--- src/rtl/fault_restart_pkg.sv ---
// Shared definitions for the fault restart controller: one-hot state encoding,
// default timing constants and the timer sizing helper.
package fault_restart_pkg;

    typedef enum logic [4:0] {
        IDLE  = 5'b00001,
        COOL  = 5'b00010,
        PULSE = 5'b00100,
        ACK   = 5'b01000,
        LOCK  = 5'b10000
    } state_t;

    localparam int DEF_COOL_CYC  = 5000000;
    localparam int DEF_PULSE_CYC = 16;
    localparam int DEF_ACK_CYC   = 8;
    localparam int DEF_RETRY_MAX = 3;
    localparam int DEF_CLEAR_CYC = 50000000;

    // One shared timer counts every phase, so it must hold the largest terminal count.
    function automatic int timer_width(input int a, input int b, input int c, input int d);
        int m;
        m = a;
        if (b > m) m = b;
        if (c > m) m = c;
        if (d > m) m = d;
        if (m < 2) begin
            return 1;
        end else begin
            return $clog2(m);
        end
    endfunction

endpackage

--- src/rtl/fault_restart_ctrl_sync_rise.sv ---
// Two-flop synchronizer for an asynchronous level input followed by a
// rising-edge detector on the synchronized level.
module sync_rise (
    input  logic clk,
    input  logic rst_n,
    input  logic din,
    output logic rise
);

    logic meta_r;
    logic sync_r;
    logic sync_d_r;

    // Synchronizer chain plus one delay stage for edge detection.
    always_ff @(posedge clk) begin
        if (!rst_n) begin
            meta_r   <= 1'b0;
            sync_r   <= 1'b0;
            sync_d_r <= 1'b0;
        end else begin
            meta_r   <= din;
            sync_r   <= meta_r;
            sync_d_r <= sync_r;
        end
    end

    assign rise = sync_r & ~sync_d_r;

endmodule

--- src/rtl/fault_restart_ctrl.sv ---
// Automatic restart controller for a tripped protection block.
// Build option: define AUTO_RESTART_EN for cooldown/retry restarts; otherwise manual-only.
module fault_restart_ctrl
    import fault_restart_pkg::*;
#(
    parameter int COOL_CYC  = DEF_COOL_CYC,
    parameter int PULSE_CYC = DEF_PULSE_CYC,
    parameter int ACK_CYC   = DEF_ACK_CYC,
    parameter int RETRY_MAX = DEF_RETRY_MAX,
    parameter int CLEAR_CYC = DEF_CLEAR_CYC
) (
    input  logic       CLK_50M,
    input  logic       Rst_n,
    input  logic       PWMEN,
    input  logic       ManReq,
    output logic       ResetD,
    output logic       Lockout,
    output logic [1:0] RetryCnt
);

    localparam int TW = timer_width(COOL_CYC, CLEAR_CYC, PULSE_CYC, ACK_CYC);
    localparam logic [TW-1:0] PULSE_LAST = TW'(PULSE_CYC - 1);
    localparam logic [TW-1:0] ACK_LAST   = TW'(ACK_CYC - 1);

    state_t        state_r;
    logic [TW-1:0] timer_r;
    logic          pwmen_d_r;
    logic          man_ev_s;
    logic          fault_ev_s;

    sync_rise u_man_sync (
        .clk   (CLK_50M),
        .rst_n (Rst_n),
        .din   (ManReq),
        .rise  (man_ev_s)
    );

    assign fault_ev_s = pwmen_d_r & ~PWMEN;

`ifdef AUTO_RESTART_EN
    localparam logic [TW-1:0] COOL_LAST  = TW'(COOL_CYC - 1);
    localparam logic [TW-1:0] CLEAR_LAST = TW'(CLEAR_CYC - 1);
    localparam logic [1:0]    RETRY_LIM  = (RETRY_MAX > 3) ? 2'd3 : 2'(RETRY_MAX);

    logic       heal_done_s;
    logic [1:0] retry_base_s;

    // In IDLE the timer is the healthy counter; an expiring window forgives past retries first.
    assign heal_done_s  = (timer_r == CLEAR_LAST);
    assign retry_base_s = heal_done_s ? 2'd0 : RetryCnt;
`endif

    // Restart sequencer with registered outputs.
    always_ff @(posedge CLK_50M) begin
        if (!Rst_n) begin
            state_r   <= IDLE;
            timer_r   <= '0;
            pwmen_d_r <= 1'b1;
            ResetD    <= 1'b0;
            Lockout   <= 1'b0;
            RetryCnt  <= 2'd0;
        end else begin
            pwmen_d_r <= PWMEN;
            case (state_r)
                IDLE: begin
`ifdef AUTO_RESTART_EN
                    if (fault_ev_s) begin
                        timer_r <= '0;
                        if (retry_base_s < RETRY_LIM) begin
                            state_r  <= COOL;
                            RetryCnt <= retry_base_s + 2'd1;
                        end else begin
                            state_r  <= LOCK;
                            Lockout  <= 1'b1;
                            RetryCnt <= retry_base_s;
                        end
                    end else if (PWMEN) begin
                        if (heal_done_s) begin
                            RetryCnt <= 2'd0;
                            timer_r  <= '0;
                        end else begin
                            timer_r <= timer_r + TW'(1);
                        end
                    end else begin
                        timer_r <= '0;
                    end
`else
                    timer_r <= '0;
                    if (fault_ev_s) begin
                        state_r <= LOCK;
                        Lockout <= 1'b1;
                    end else begin
                        state_r <= IDLE;
                    end
`endif
                end
`ifdef AUTO_RESTART_EN
                COOL: begin
                    if (man_ev_s || (timer_r == COOL_LAST)) begin
                        state_r <= PULSE;
                        timer_r <= '0;
                        ResetD  <= 1'b1;
                        if (man_ev_s) begin
                            RetryCnt <= 2'd0;
                        end else begin
                            RetryCnt <= RetryCnt;
                        end
                    end else begin
                        timer_r <= timer_r + TW'(1);
                    end
                end
`endif
                PULSE: begin
                    if (timer_r == PULSE_LAST) begin
                        state_r <= ACK;
                        timer_r <= '0;
                        ResetD  <= 1'b0;
                    end else begin
                        timer_r <= timer_r + TW'(1);
                    end
                end
                ACK: begin
                    if (PWMEN) begin
                        state_r <= IDLE;
                        timer_r <= '0;
                    end else if (timer_r == ACK_LAST) begin
                        state_r <= LOCK;
                        timer_r <= '0;
                        Lockout <= 1'b1;
                    end else begin
                        timer_r <= timer_r + TW'(1);
                    end
                end
                LOCK: begin
                    timer_r <= '0;
                    if (man_ev_s) begin
                        state_r  <= PULSE;
                        ResetD   <= 1'b1;
                        Lockout  <= 1'b0;
                        RetryCnt <= 2'd0;
                    end else begin
                        state_r <= LOCK;
                    end
                end
                default: begin
                    state_r <= IDLE;
                    timer_r <= '0;
                    ResetD  <= 1'b0;
                    Lockout <= 1'b0;
                end
            endcase
        end
    end

endmodule

--- config.mk ---
export PLATFORM = asap7
export DESIGN_NAME = fault_restart_ctrl
export DESIGN_NICKNAME = d
export VERILOG_FILES = /design/src/rtl/fault_restart_pkg.sv /design/src/rtl/fault_restart_ctrl_sync_rise.sv /design/src/rtl/fault_restart_ctrl.sv
export SDC_FILE = /design/constraint.sdc
export NUM_CORES = 1
export LEC_CHECK = 0
export BUFFER_PORTS_ARGS = -buffer_cell BUFx4_ASAP7_75t_R
export CAP_MARGIN = 20
export CORE_UTILIZATION = 60
export CORNER = BC
export DETAILED_ROUTE_END_ITERATION = 12
export GPL_ROUTABILITY_DRIVEN = 0
export PLACE_DENSITY = 0.8
export SLEW_MARGIN = 20
export SYNTH_ARGS = -nofsm -noshare
export SYNTH_HDL_FRONTEND = slang
export SYNTH_SLANG_ARGS = --single-unit
--- constraint.sdc ---
# times in ps, capacitances in fF
create_clock -name CLK_50M -period 240 [get_ports CLK_50M]
set_input_delay 24 -clock CLK_50M [delete_from_list [all_inputs] [get_ports CLK_50M]]
set_output_delay 24 -clock CLK_50M [all_outputs]
set_load 1 [all_outputs]
--- asap7_excerpts/config.mk ---
# Excerpt of asap7/config.mk
# The design's config.mk overrides what is set with ?=.
export DONT_USE_CELLS          = *x1p*_ASAP7* *xp*_ASAP7*
export DONT_USE_CELLS          += SDF* ICG*
export MIN_ROUTING_LAYER       ?= M2
export MIN_CLK_ROUTING_LAYER   ?= M4
export MAX_ROUTING_LAYER       ?= M7
--- asap7_excerpts/tech.lef ---
# Excerpt of asap7/lef/asap7_tech_1x_201209.lef
LAYER M1
  TYPE ROUTING ;
  DIRECTION VERTICAL ;
  PITCH 0.036 ;
  WIDTH 0.018 ;
END M1
LAYER M2
  TYPE ROUTING ;
  DIRECTION HORIZONTAL ;
  WIDTH 0.018 ;
  PITCH 0.045 0.036 ;
END M2
LAYER M3
  TYPE ROUTING ;
  DIRECTION VERTICAL ;
  PITCH 0.036 ;
  WIDTH 0.018 ;
END M3
LAYER M4
  TYPE ROUTING ;
  DIRECTION HORIZONTAL ;
  PITCH 0.048 ;
  WIDTH 0.024 ;
END M4
LAYER M5
  TYPE ROUTING ;
  DIRECTION VERTICAL ;
  PITCH 0.048 ;
  WIDTH 0.024 ;
END M5
LAYER M6
  TYPE ROUTING ;
  DIRECTION HORIZONTAL ;
  PITCH 0.064 ;
  WIDTH 0.032 ;
END M6
LAYER M7
  TYPE ROUTING ;
  DIRECTION VERTICAL ;
  PITCH 0.064 ;
  WIDTH 0.032 ;
  TYPE ROUTING ;
  DIRECTION VERTICAL ;
END M7
# Excerpt of asap7/lef/asap7sc7p5t_28_R_1x_220121a.lef
SITE asap7sc7p5t
  CLASS CORE ;
  SIZE 0.054 BY 0.270 ;
END asap7sc7p5t
--- asap7_excerpts/setRC.tcl ---
# Excerpt of asap7/setRC.tcl
# kohm/um and fF/um, for estimates until the routed wires are extracted.
set_layer_rc -layer M2 -resistance 4.62311E-02 -capacitance 1.84542E-01
set_layer_rc -layer M3 -resistance 3.63251E-02 -capacitance 1.53955E-01
set_layer_rc -layer M4 -resistance 2.03083E-02 -capacitance 1.89434E-01
set_layer_rc -layer M5 -resistance 1.93005E-02 -capacitance 1.71593E-01
set_layer_rc -layer M6 -resistance 1.18619E-02 -capacitance 1.76146E-01
set_layer_rc -layer M7 -resistance 1.25311E-02 -capacitance 1.47030E-01
set_wire_rc -signal -resistance 3.23151E-02 -capacitance 1.73323E-01
set_wire_rc -clock -resistance 5.13971E-02 -capacitance 1.44549E-01
--- asap7_excerpts/cells.lib ---
/* Excerpt of the cell library that the flow read, with its values unchanged. It holds, for a
   selection of cell families, the type with the most instances after synthesis of the first run.
   Some cells of the worst setup path after synthesis of the first run are included. Some of that
   path's arcs have their delay table, in full. Units and nominal conditions, the same in each file,
   are given once. Other cells, attributes and tables are omitted. */
/* asap7/lib/NLDM/asap7sc7p5t_INVBUF_RVT_FF_nldm_220122.lib.gz */
library (asap7sc7p5t_INVBUF_RVT_FF_nldm_211120) {
  delay_model : table_lookup;
  capacitive_load_unit (1,ff);
  leakage_power_unit : "1pW";
  time_unit : "1ps";
  voltage_unit : "1V";
  nom_temperature : 0;
  nom_voltage : 0.77;
  operating_conditions (PVT_0P77V_0C) {
    process : 1;
    temperature : 0;
    voltage : 0.77;
  }
  lu_table_template (delay_template_7x7_x1) {
    variable_1 : input_net_transition;
    variable_2 : total_output_net_capacitance;
  }
  cell (BUFx6f_ASAP7_75t_R) {
    area : 0.1458;
    pin (Y) {
      direction : output;
      function : "A";
      timing () {
        related_pin : "A";
        timing_sense : positive_unate;
        timing_type : combinational;
        cell_fall (delay_template_7x7_x1) {
          index_1 ("5, 10, 20, 40, 80, 160, 320");
          index_2 ("2.88, 5.76, 11.52, 23.04, 46.08, 92.16, 184.32");
          values ( \
            "11.6621, 13.293, 16.0337, 20.8956, 30.1405, 48.369, 84.7359", \
            "13.3651, 14.9841, 17.745, 22.5971, 31.841, 50.0699, 86.4332", \
            "16.4406, 18.0847, 20.795, 25.6444, 34.9128, 53.1437, 89.5148", \
            "20.8547, 22.59, 25.426, 30.38, 39.6808, 57.9089, 94.2168", \
            "27.0463, 28.9333, 31.9833, 37.1106, 46.4456, 64.7215, 101.006", \
            "35.7222, 37.8226, 41.1084, 46.4533, 55.8543, 74.0139, 110.301", \
            "48.2373, 50.5824, 54.2681, 60.1279, 69.7688, 87.9994, 124.265" \
          );
        }
      }
    }
    pin (A) {
      direction : input;
      capacitance : 1.33316;
    }
  }
}
/* asap7/lib/NLDM/asap7sc7p5t_SIMPLE_RVT_FF_nldm_211120.lib.gz */
library (asap7sc7p5t_SIMPLE_RVT_FF_nldm_250407) {
  lu_table_template (delay_template_7x7) {
    variable_1 : input_net_transition;
    variable_2 : total_output_net_capacitance;
  }
  cell (AND2x2_ASAP7_75t_R) {
    area : 0.08748;
    cell_leakage_power : 91.3895;
    leakage_power () {
      value : 91.3895;
    }
    pin (Y) {
      direction : output;
      function : "(A * B)";
    }
    pin (A) {
      direction : input;
      capacitance : 0.565527;
    }
    pin (B) {
      direction : input;
      capacitance : 0.577011;
    }
  }
  cell (OR3x1_ASAP7_75t_R) {
    area : 0.08748;
    cell_leakage_power : 72.8067;
    leakage_power () {
      value : 72.8067;
    }
    pin (Y) {
      direction : output;
      function : "(A) + (B) + (C)";
    }
    pin (A) {
      direction : input;
      capacitance : 0.653695;
    }
    pin (B) {
      direction : input;
      capacitance : 0.613187;
    }
    pin (C) {
      direction : input;
      capacitance : 0.646268;
    }
  }
  cell (OR5x1_ASAP7_75t_R) {
    area : 0.11664;
    pin (Y) {
      direction : output;
      function : "(A) + (B) + (C) + (D) + (E)";
      timing () {
        related_pin : "B";
        timing_sense : positive_unate;
        timing_type : combinational;
        cell_fall (delay_template_7x7) {
          index_1 ("5, 10, 20, 40, 80, 160, 320");
          index_2 ("0.72, 1.44, 2.88, 5.76, 11.52, 23.04, 46.08");
          values ( \
            "27.619, 30.7983, 35.9428, 44.4365, 59.1657, 86.4458, 139.865", \
            "28.5754, 31.7457, 36.8997, 45.3924, 60.125, 87.4072, 140.828", \
            "30.6456, 33.8186, 38.9584, 47.469, 62.2066, 89.4968, 142.914", \
            "34.6986, 37.9151, 43.0967, 51.6327, 66.4131, 93.7311, 147.138", \
            "40.9411, 44.2135, 49.5397, 58.2588, 73.3213, 100.796, 154.209", \
            "51.028, 54.4637, 59.9284, 68.7626, 83.8118, 111.597, 165.28", \
            "67.393, 71.1619, 77.0051, 86.16, 101.471, 129.184, 182.915" \
          );
        }
      }
    }
    pin (A) {
      direction : input;
      capacitance : 0.56734;
    }
    pin (B) {
      direction : input;
      capacitance : 0.522478;
    }
    pin (C) {
      direction : input;
      capacitance : 0.520474;
    }
    pin (D) {
      direction : input;
      capacitance : 0.52088;
    }
    pin (E) {
      direction : input;
      capacitance : 0.561649;
    }
  }
  cell (XOR2x2_ASAP7_75t_R) {
    area : 0.16038;
    pin (Y) {
      direction : output;
      function : "(A * !B) + (!A * B)";
      timing () {
        related_pin : "B";
        timing_sense : non_unate;
        timing_type : combinational;
        cell_rise (delay_template_7x7) {
          index_1 ("5, 10, 20, 40, 80, 160, 320");
          index_2 ("1.44, 2.88, 5.76, 11.52, 23.04, 46.08, 92.16");
          values ( \
            "23.7563, 26.3745, 30.8549, 38.8895, 54.2573, 84.6917, 145.422", \
            "25.3921, 28.0178, 32.4869, 40.5247, 55.8974, 86.3347, 147.082", \
            "28.3523, 30.9757, 35.4471, 43.4804, 58.8523, 89.293, 150.045", \
            "32.7811, 35.3928, 39.8584, 47.8967, 63.2699, 93.7107, 154.458", \
            "39.2371, 41.8523, 46.3264, 54.3679, 69.7531, 100.177, 160.907", \
            "48.7828, 51.403, 55.8866, 63.9474, 79.327, 109.777, 170.522", \
            "63.5591, 66.2051, 70.6985, 78.7952, 94.2042, 124.651, 185.44" \
          );
        }
      }
    }
    pin (A) {
      direction : input;
      capacitance : 0.995826;
    }
    pin (B) {
      direction : input;
      capacitance : 1.08174;
    }
  }
}
/* asap7/lib/NLDM/asap7sc7p5t_SEQ_RVT_FF_nldm_220123.lib */
library (asap7sc7p5t_SEQ_RVT_FF_nldm_220123) {
  cell (DFFHQNx1_ASAP7_75t_R) {
    area : 0.2916;
    leakage_power () {
      value : 150.698;
    }
    pin (QN) {
      direction : output;
      function : "IQN";
    }
    pin (CLK) {
      direction : input;
      capacitance : 0.52201;
    }
    pin (D) {
      direction : input;
      capacitance : 0.62135;
    }
    ff (IQN,IQNN) {
      clocked_on : "CLK";
      next_state : "!D";
    }
  }
}
# Use of the excerpt's cells after synthesis of the first run
[synth_cells_by_type]
columns = ["lib_cell", "n", "area_um2"]
rows = [
  ["DFFHQNx1", 36, 10.498],
  ["OR3x1", 16, 1.400],
  ["AND2x2", 14, 1.225],
  ["XOR2x2", 9, 1.443],
  ["OR5x1", 3, 0.350],
  ["BUFx6f", 2, 0.292],
  ["types not in the excerpt (21)", 101, 9.667],
  ["all cells", 181, 24.873],
]

# Cell delays on the worst setup path before layout of the first run
# OpenSTA, ideal clock, no wires.
[synth_path_start]
kind = "reg-to-reg"
launch_clock_arrival_ps = 0.0
[synth_arcs]
columns = ["lib_cell", "pins", "edges", "input_slew_ps", "load_fF", "arc_delay_ps"]
rows = [
  ["DFFHQNx1", "CLK->QN", "rise->fall", 0.0, 4.69, 45.6],
  ["OR5x1", "B->Y", "fall->fall", 33.2, 0.69, 33.2],
  ["BUFx3", "A->Y", "fall->fall", 11.5, 5.26, 18.1],
  ["OR3x1", "A->Y", "fall->fall", 12.0, 1.94, 23.8],
  ["BUFx6f", "A->Y", "fall->fall", 14.5, 7.50, 17.2],
  ["OR4x1", "C->Y", "fall->fall", 9.9, 2.76, 33.1],
  ["XOR2x2", "B->Y", "fall->rise", 20.4, 1.09, 27.8],
  ["AND2x4", "B->Y", "rise->rise", 8.2, 0.62, 13.0],
]
[synth_capture]
t_arrival_ps = 211.8
t_required_ps = 225.1
slack_ps = 13.2

==> flow_metrics.py, run 1 <==
metrics = {
    "run_status": {
        "status": "complete, no violations",
    },
    "synthesis": {
        "yosysUniqueCellTypes": 27,
        "synthAdderAreaFrac": 0,
        "synth_area_um2": 24.87,
        "ys.warnings.count": 1,
        "synth_seq_cells": 36,
        "yosysTopAreaCell": "DFFHQNx1",
        "synth_ff_type": "DFFHQNx1",
        "yosysMostFrequentCell": "DFFHQNx1",
        "post_synth_and_or_nand_nor_area_fraction": 0.3728,
        "synth_top_area_frac": 0.4220,
        "synth_compound_area_frac": 0.09144,
        "synth_top_cells_by_count": "36 x DFFHQNx1, 16 x OR3x1, 14 x AND2x2, 14 x AND3x1",
        "yosys-top-cells-area": "DFFHQNx1 42%, XOR2x2 5.8%, OR3x1 5.6%, AND4x1 5.3%, AND2x2 4.9%",
        "synth_comb_area_leader": "simple AND/OR/NAND/NOR gates",
        "synth_xor_area_frac": 0.06448,
        "synth_seq_area_share": 0.4220,
        "synthCells": 181,
        "synthArstFlopShare": 0,
        "syn_area_per_cell_um2": 0.1374,
    },
    "clocking": {
        "cts.htree.levels": 2,
        "clock_latency_ps": 38,
        "tritoncts": "done",
        "cts_resized": 0,
        "clock_path_buffers": 2,
        "cts-root-buf": "BUFx2",
        "cts_buffers": 5,
        "cts_sinks": 36,
        "path_clk_slew_ps": 23,
    },
    "routing": {
        "totalWireLength_um": 391,
        "drc": 0,
        "detail-route-antenna-nets": 0,
        "drt_pass1_iterations": 4,
        "wl_m4_um": 39,
        "dr_wl_m3_um": 190,
        "routedWlPerCell_um": 1.602,
        "drtIter0Drc": 25,
        "via_per_inst": 6.816,
        "vias": 1663,
        "wirelength_m2_um": 152,
    },
    "floorplanning": {
        "die_area_um2": 71.20,
        "rows": 23,
        "ios": 8,
        "start_util": 0.6286,
        "die_height_um": 8.438,
        "core-area_um2": 39.57,
        "die_x_um": 8.438,
    },
    "grt": {
        "m4_usage": 0.02761,
        "grt_pass1_vias": 1555,
        "grt-ovfl-total": 0,
        "grt_use_m3": 0.1445,
        "m2_usage": 0.1696,
        "grtUsageTotal": 0.07431,
        "grt_pass1_wl_um": 660,
        "grt_max_degree": 15,
        "grt_busiest_layer": "M2",
    },
    "critical_path": {
        "criticalPathCategory": "flip-flop to flip-flop",
        "setup.worst_path.end_class": "flip-flop",
        "reg2reg_from": "timer_r[3]",
        "critPathTopFamily": "simple AND/OR/NAND/NOR gates",
        "cp.arrival_ps": 254,
        "cp_slowest_stage_delay_ps": 48,
        "crit_slowest_cell": "DFFHQNx1",
        "critPathRequiredTime_ps": 271,
        "crit_path_cell_trace": "OR5x1, OR3x1, OR4x1, XOR2x2, AND2x4",
        "crit_fanout": 11,
        "critPathLaunchType": "flip-flop",
        "startpoint": "timer_r[3]",
        "r2r_slack_ps": 18,
        "worst-path-buf-inv": 0,
    },
    "sta": {
        "max_freq_mhz": 4495,
        "hold_violations": 0,
        "clock_skew_ps": 3.425,
        "fin_crit_ps": 222.5,
        "fin_crit_sh": 0.9270,
        "rsz0062_at_grt": "false",
        "maxSlewViolCount": 0,
        "setup_viol": 0,
        "relSlewSlack": 0.8005,
        "fin_setup_tns_ps": 0,
        "worst_pin_slew_ps": 63.83,
    },
    "worst_hold_path": {
        "worstHoldPathType": "primary input to flip-flop",
        "holdCritStartpoint": "PWMEN",
    },
    "cells_and_area": {
        "area_growth_pct": 11.43,
        "final_nets": 202,
        "final_area_um2": 27.72,
        "utilization": 0.7004,
        "antenna_cells": 0,
        "final_layout_size_suffix_gt1_frac": 0.2828,
    },
    "place": {
        "placed_cell_area_um2": 26.90,
        "dpl.hpwl_um": 300.5,
        "io_buffers": 5,
    },
    "power_and_ir_drop": {
        "p_comb_frac": 0.073,
        "swShare": 0.2262,
        "p_clk_frac": 0.336,
        "p_int_uw": 305.6,
        "peakVddDrop_mv": 4.290,
        "powerDensity_nw_per_um2": 14250,
        "power_uw": 395.0,
        "switchingPower_uw": 89.36,
        "leakagePower_nw": 17.55,
        "seqPwrFrac": 0.591,
    },
    "flow_run": {
        "maxCapViolCount": 0,
    },
}
[timing repair]
item                                   4_1_cts  5_1_grt
setup buffers                                0        0
hold buffers                                 1        1
endpoints found under the hold margin        1        1
[through the flow]
step / hold slack, ps / instances / worst slack (ps)
4_1_cts: 0.4599 / 243 / 19.16
3_3_place_gp: 33.32 / 235 / 22.01
6_report: 5.896 / 244 / 17.53
5_1_grt: 3.820 / 244 / 12.94
2_1_floorplan: 18.84 / 182 / 13.25
3_5_place_dp: 34.00 / 235 / 17.25
[final timing paths]
check	endpoint	depth (start not counted)
max	timer_r[21]	5
min	pwmen_d_r	3
max reg2reg	timer_r[21]	5
min reg2reg	u_man_sync.sync_r	1
[sequential cells by signal (all words and copies together), names as in the netlist]
name and flops:
Lockout 1, u_man_sync.sync_d_r 1, u_man_sync.sync_r 1, timer_r 26, u_man_sync.meta_r 1, state_r 4, ResetD 1, pwmen_d_r 1
[power groups by stage]
stage	clock network, mW	registers (mW)	logic (mW)
after floorplan	0	0.242	0.0220
after global placement	0	0.242	0.0274
after detailed placement	0	0.242	0.0280
after CTS	0.135	0.233	0.0284
after global routing	0.142	0.234	0.0301
final	0.133	0.233	0.0290
[per-layer routing]
layer,part of all wire,vias up
M7,0,-
M6,0,0
M5,0.020,0
M4,0.10,17
M3,0.49,78
M2,0.39,892
M1,-,676
[cell usage in the layout, fill, tap and decap left out, drive strengths merged]
| cell | Yosys | final |
|---|---|---|
| INV | 10 | 10 |
| AND4 | 13 | 13 |
| NOR2 | 3 | 3 |
| OR3 | 16 | 16 |
| AOI22 | 1 | 1 |
| BUF | 8 | 24 |
| NOR3 | 3 | 3 |
| TIELO | 1 | 2 |
| AND2 | 15 | 15 |
| OAI21 | 9 | 9 |
| AOI21 | 3 | 3 |
| OA211 | 3 | 3 |
| OR2 | 3 | 3 |
| NAND2 | 13 | 13 |
| DFFHQN | 36 | 36 |
| OR4 | 11 | 11 |
| AND5 | 2 | 2 |
| AOI221 | 1 | 1 |
| XNOR2 | 1 | 1 |
| AO21 | 2 | 2 |
| XOR2 | 9 | 9 |
| AND3 | 15 | 15 |
| OR5 | 3 | 3 |
[area by class of cell]
class                           instances  area, µm²
Inverter                               10     0.4374
Clock buffer                            7     0.6707
Fill cell                             197      11.85
Tap cell                               46      1.341
Timing Repair Buffer                   17      1.531
Sequential cell                        36      10.50
Multi-Input combinational cell        126      13.15
Tie cell                                2    0.08748
[kinds of logic after synthesis]
kind of cell | Yosys count
simple gates | 97
flops | 36
compound gates | 19
buf+inv | 18
xor+xnor | 10
other cells | 1
[worst register-to-register path, stage delays in order, from the launching register on]
cell,delay [ps]
DFFHQNx1,48
OR5x1,39
OR3x1,44
OR4x1,44
XOR2x2,29
AND2x4,13
Power figures use the tool's default switching activity.
==> run 2, diff against run 1 <==
--- a/config.mk
+++ b/config.mk
@@ -5,14 +5,15 @@
 export SDC_FILE = /design/constraint.sdc
 export NUM_CORES = 1
 export LEC_CHECK = 0
-export BUFFER_PORTS_ARGS = -buffer_cell BUFx4_ASAP7_75t_R
 export CAP_MARGIN = 20
-export CORE_UTILIZATION = 60
+export CORE_MARGIN = 1
+export CORE_UTILIZATION = 62
 export CORNER = BC
 export DETAILED_ROUTE_END_ITERATION = 12
+export DONT_BUFFER_PORTS = 1
 export GPL_ROUTABILITY_DRIVEN = 0
 export PLACE_DENSITY = 0.8
-export SLEW_MARGIN = 20
+export SLEW_MARGIN = 40
 export SYNTH_ARGS = -nofsm -noshare
 export SYNTH_HDL_FRONTEND = slang
 export SYNTH_SLANG_ARGS = --single-unit
==> flow_metrics.py, run 2 (synthesis results as in run 1) <==
metrics = {
    "run_status": {
        "status": "complete, no violations",
    },
    "sta": {
        "fin_setup_tns_ps": 0,
        "max_freq_mhz": 4468,
        "relSlewSlack": 0.8149,
        "fin_crit_ps": 223.8,
        "clock_skew_ps": 3.554,
        "setup_ws_ps": 16.17,
        "maxSlewViolCount": 0,
        "setup_viol": 0,
        "rsz0062_at_grt": "false",
        "worst_pin_slew_ps": 59.22,
        "fin_crit_sh": 0.9326,
        "hold_violations": 0,
    },
    "worst_hold_path": {
        "worstHoldPathType": "primary input to flip-flop",
        "holdCritStartpoint": "Rst_n",
    },
    "critical_path": {
        "cp_slowest_stage_delay_ps": 51,
        "critPathTopFamily": "simple AND/OR/NAND/NOR gates",
        "reg2reg_to": "timer_r[21]",
        "critPathLaunchType": "flip-flop",
        "critPathRequiredTime_ps": 271,
        "cp.arrival_ps": 255,
        "crit_path_cell_trace": "OR5x1, OR3x1, OR4x1, XOR2x2, AND2x4",
        "path_depth": 5,
        "r2r_slack_ps": 16,
        "reg2reg_depth": 5,
        "startpoint": "timer_r[2]",
        "reg2reg_from": "timer_r[2]",
        "crit_fanout": 11,
        "setup.worst_path.end_class": "flip-flop",
        "endpoint": "timer_r[21]",
        "worst-path-buf-inv": 0,
        "crit_slowest_cell": "DFFHQNx1",
        "criticalPathCategory": "flip-flop to flip-flop",
    },
    "cells_and_area": {
        "final_nets": 198,
        "final_layout_size_suffix_gt1_frac": 0.2680,
        "regMostFlops": "timer_r",
        "final_area_um2": 27.35,
        "area_growth_pct": 9.967,
        "final_common_cell": "DFFHQNx1",
        "antenna_cells": 0,
        "largest_reg_flops": 26,
        "top_regs": "timer_r (26), state_r (4)",
        "layout_common_cells": "36 x DFFHQNx1, 16 x OR3x1, 14 x AND2x2, 14 x AND3x1",
    },
    "routing": {
        "vias": 1614,
        "totalWireLength_um": 379,
        "detail-route-antenna-nets": 0,
        "drtIter0Drc": 44,
        "drc": 0,
        "routedWlPerCell_um": 1.579,
        "via_per_inst": 6.725,
        "drt_pass1_iterations": 3,
    },
    "floorplanning": {
        "ios": 8,
        "die_height_um": 8.333,
        "rows": 23,
        "core-area_um2": 38.90,
        "die_x_um": 8.333,
        "die_area_um2": 69.44,
        "start_util": 0.6394,
    },
    "clocking": {
        "tritoncts": "done",
        "postCtsSetupRepairBufs": 0,
        "path_clk_slew_ps": 24,
        "cts_resized": 0,
        "clock_latency_ps": 38,
        "clock_path_buffers": 2,
        "cts-root-buf": "BUFx2",
        "cts_sinks": 36,
        "cts_hold_buf": 5,
        "cts_buffers": 5,
        "cts.htree.levels": 2,
    },
    "place": {
        "io_buffers": 0,
        "preCtsSetupSlack_ps": 15.00,
        "dpl.hpwl_um": 281.8,
        "placed_cell_area_um2": 26.24,
    },
    "power_and_ir_drop": {
        "peakVddDrop_mv": 4.235,
        "powerDensity_nw_per_um2": 14310,
        "leakagePower_nw": 17.17,
    },
    "grt": {
        "grtUsageTotal": 0.07416,
        "grt_max_degree": 12,
        "grt_pass1_vias": 1508,
        "grt_pass1_wl_um": 655,
        "grt-ovfl-total": 0,
    },
    "flow_run": {
        "maxCapViolCount": 0,
    },
}
-- run 2: cell types whose count changed in the layout (fill, tap and decap cells not counted) --
cell,change
BUFx4,-5
BUFx2,+4
BUFx6f,+2
BUFx3,-5
-- run 2: layout make-up --
type	instances	area (µm²)
multi-input cells	126	13.15
fillers	186	11.55
flip-flops and latches	36	10.50
well taps	46	1.341
repair buffers	13	1.166
clock buffers	7	0.6707
inverters	10	0.4374
tie cells	2	0.08748
-- run 2: worst min-delay path by stage --
stage                               end  slack (ps)  cells past startpoint
floorplan                     pwmen_d_r          19                      1
global placement              pwmen_d_r          20                      1
detailed placement            pwmen_d_r          20                      1
CTS                              ResetD         0.8                      2
global route        u_man_sync.sync_d_r           2                      2
finish              u_man_sync.sync_d_r           4                      2
-- run 2: stage by stage --
step | cells | utilization | total power, mW | hold WS (ps)
detailed placement | 227 | 0.6747 | 0.2654 | 19.89
finish | 240 | 0.7031 | 0.3915 | 4.313
global route | 240 | 0.7031 | 0.4014 | 1.774
global placement | 227 | 0.6747 | 0.2648 | 19.54
floorplan | 182 | - | 0.2639 | 18.84
CTS | 239 | 0.7013 | 0.3935 | 0.8357
-- run 2: power breakdown --
group / switching, mW / internal [mW]
logic: 0.0135 / 0.0126
registers: 0.00386 / 0.229
clock network: 0.0708 / 0.0614
total: 0.0882 / 0.303
-- run 2: per-layer routing --
| layer | wire, µm | track usage |
|---|---|---|
| M4 | 26 | 0.02662 |
| M5 | 8 | 0.02287 |
| M7 | 0 | 0 |
| M6 | 0 | 0 |
| M2 | 142 | 0.1545 |
| M3 | 201 | 0.1566 |
-- run 2: worst reg2reg max path, stage by stage, from the launching register on --
cell      delay, ps
DFFHQNx1         51
OR5x1            39
OR3x1            43
OR4x1            42
XOR2x2           29
AND2x4           13
==> run 3, diff against run 2 <==
--- a/config.mk
+++ b/config.mk
@@ -6,6 +6,7 @@
 export NUM_CORES = 1
 export LEC_CHECK = 0
 export CAP_MARGIN = 20
+export CORE_ASPECT_RATIO = 0.6
 export CORE_MARGIN = 1
 export CORE_UTILIZATION = 62
 export CORNER = BC
==> constraint.sdc (replaced) <==
# times in ps, capacitances in fF
create_clock -name CLK_50M -period 240 [get_ports CLK_50M]
set_input_delay 24 -clock CLK_50M [delete_from_list [all_inputs] [get_ports CLK_50M]]
set_output_delay 24 -clock CLK_50M [all_outputs]
set_load 5 [all_outputs]
==> flow_metrics.py, run 3 (synthesis results as in run 1) <==
metrics = {
    "run_status": {
        "status": "complete, no violations",
    },
    "clocking": {
        "cts-root-buf": "BUFx2",
        "cts_resized": 0,
        "clock_path_buffers": 2,
        "clock_latency_ps": 39,
        "cts_sinks": 36,
        "path_clk_slew_ps": 23,
        "cts_buffers": 5,
        "cts.htree.levels": 2,
        "tritoncts": "done",
    },
    "floorplanning": {
        "die_x_um": 10.18,
        "die_height_um": 6.906,
        "core-area_um2": 37.18,
        "rows": 17,
        "die_area_um2": 70.28,
        "start_util": 0.6690,
        "ios": 8,
    },
    "routing": {
        "detail-route-antenna-nets": 0,
        "drtIter0Drc": 16,
        "totalWireLength_um": 432,
        "via_per_inst": 7.305,
        "drt_pass1_iterations": 2,
        "routedWlPerCell_um": 1.854,
        "drc": 0,
        "vias": 1702,
    },
    "critical_path": {
        "criticalPathCategory": "flip-flop to flip-flop",
        "cp.arrival_ps": 260,
        "r2r_slack_ps": 17,
        "setup.worst_path.end_class": "flip-flop",
        "critPathRequiredTime_ps": 278,
        "reg2reg_depth": 6,
        "crit_fanout": 12,
        "critPathLaunchType": "flip-flop",
    },
    "cells_and_area": {
        "final_common_cell": "DFFHQNx1",
        "final_nets": 202,
        "largest_reg_flops": 26,
        "area_growth_pct": 9.381,
        "multi_input_area_um2": 13.15,
        "regMostFlops": "timer_r",
        "antenna_cells": 0,
        "top_regs": "timer_r (26), state_r (4)",
        "layout_common_cells": "36 x DFFHQNx1, 16 x OR3x1, 14 x AND2x2, 14 x AND3x1",
        "regArea_um2": 10.50,
        "fin_cells": 233,
        "final_layout_size_suffix_gt1_frac": 0.2864,
        "nFillCells": 189,
        "utilization": 0.7318,
    },
    "sta": {
        "setup_viol": 0,
        "fin_setup_tns_ps": 0,
        "setup_ws_ps": 17.41,
        "fin_crit_ps": 222.6,
        "clock_skew_ps": 3.506,
        "fin_crit_sh": 0.9275,
        "worst_pin_slew_ps": 56.26,
        "max_freq_mhz": 4492,
        "rsz0062_at_grt": "false",
        "relSlewSlack": 0.8242,
        "hold_violations": 0,
        "maxSlewViolCount": 0,
    },
    "place": {
        "io_buffers": 0,
        "dp.cells": 220,
        "preCtsSetupSlack_ps": 20.78,
        "dpl.hpwl_um": 332.9,
    },
    "power_and_ir_drop": {
        "power_uw": 384.2,
        "peakVddDrop_mv": 4.094,
        "powerDensity_nw_per_um2": 14120,
        "leakagePower_nw": 17.51,
    },
    "grt": {
        "grt_pass1_wl_um": 721,
        "grt_pass1_vias": 1583,
        "grt_max_degree": 13,
        "grtUsageTotal": 0.08050,
        "grt-ovfl-total": 0,
    },
    "flow_run": {
        "maxCapViolCount": 0,
    },
    "worst_hold_path": {
        "holdPathStages": 2,
        "worstHoldPathType": "primary input to flip-flop",
    },
}
run 3: layout make-up:
type	instances	share of cell area
sequential	36	0.3859
inverter	10	0.01608
multi-input combinational	126	0.4834
timing repair buffer	17	0.05198
clock buffer	8	0.02304
tie	2	0.003215
tap	34	0.03644
run 3: final timing paths:
path | end | from
max | timer_r[8] | timer_r[23]
min | ResetD | Rst_n
max reg2reg | timer_r[8] | timer_r[23]
min reg2reg | u_man_sync.sync_r | u_man_sync.meta_r
run 3: worst max-delay path, stage by stage, from the launching register on:
cell      delay [ps]
DFFHQNx1          54
AND4x1            27
AND5x1            36
AOI21x1           16
AO21x1            35
BUFx3             29
AND2x2            19
run 3: power breakdown:
group / switching (mW) / leakage (nW) / total [mW] / internal [mW]
Sequential: 0.00399 / 5.87 / 0.233 / 0.229
Combinational: 0.0167 / 11.3 / 0.0294 / 0.0127
Clock: 0.0730 / 0.391 / 0.122 / 0.0486
run 3: timing repair:
item                      4_1_cts  5_1_grt
setup buffers                   0        0
hold buffers                    5        0
hold endpoints to repair        5        0
run 3: stage by stage:
| step | hold slack, ps | cell area [µm²] |
|---|---|---|
| floorplan | 18.84 | 24.92 |
| global placement | 19.71 | 26.21 |
| detailed placement | 20.00 | 26.21 |
| CTS | 2.127 | 27.21 |
| global route | 0.7919 | 27.21 |
| finish | 2.113 | 27.21 |
run 3: metal layers:
metal  GRT usage  routed length (µm)  up-vias  share of wire
M7             0                   0        -              0
M2        0.2166                 186      905           0.43
M3        0.1324                 180      109           0.42
M6             0                   0        0              0
M4       0.03147                  58       11           0.13
M5       0.01695                   6        0          0.014
M1             -                   -      677              -
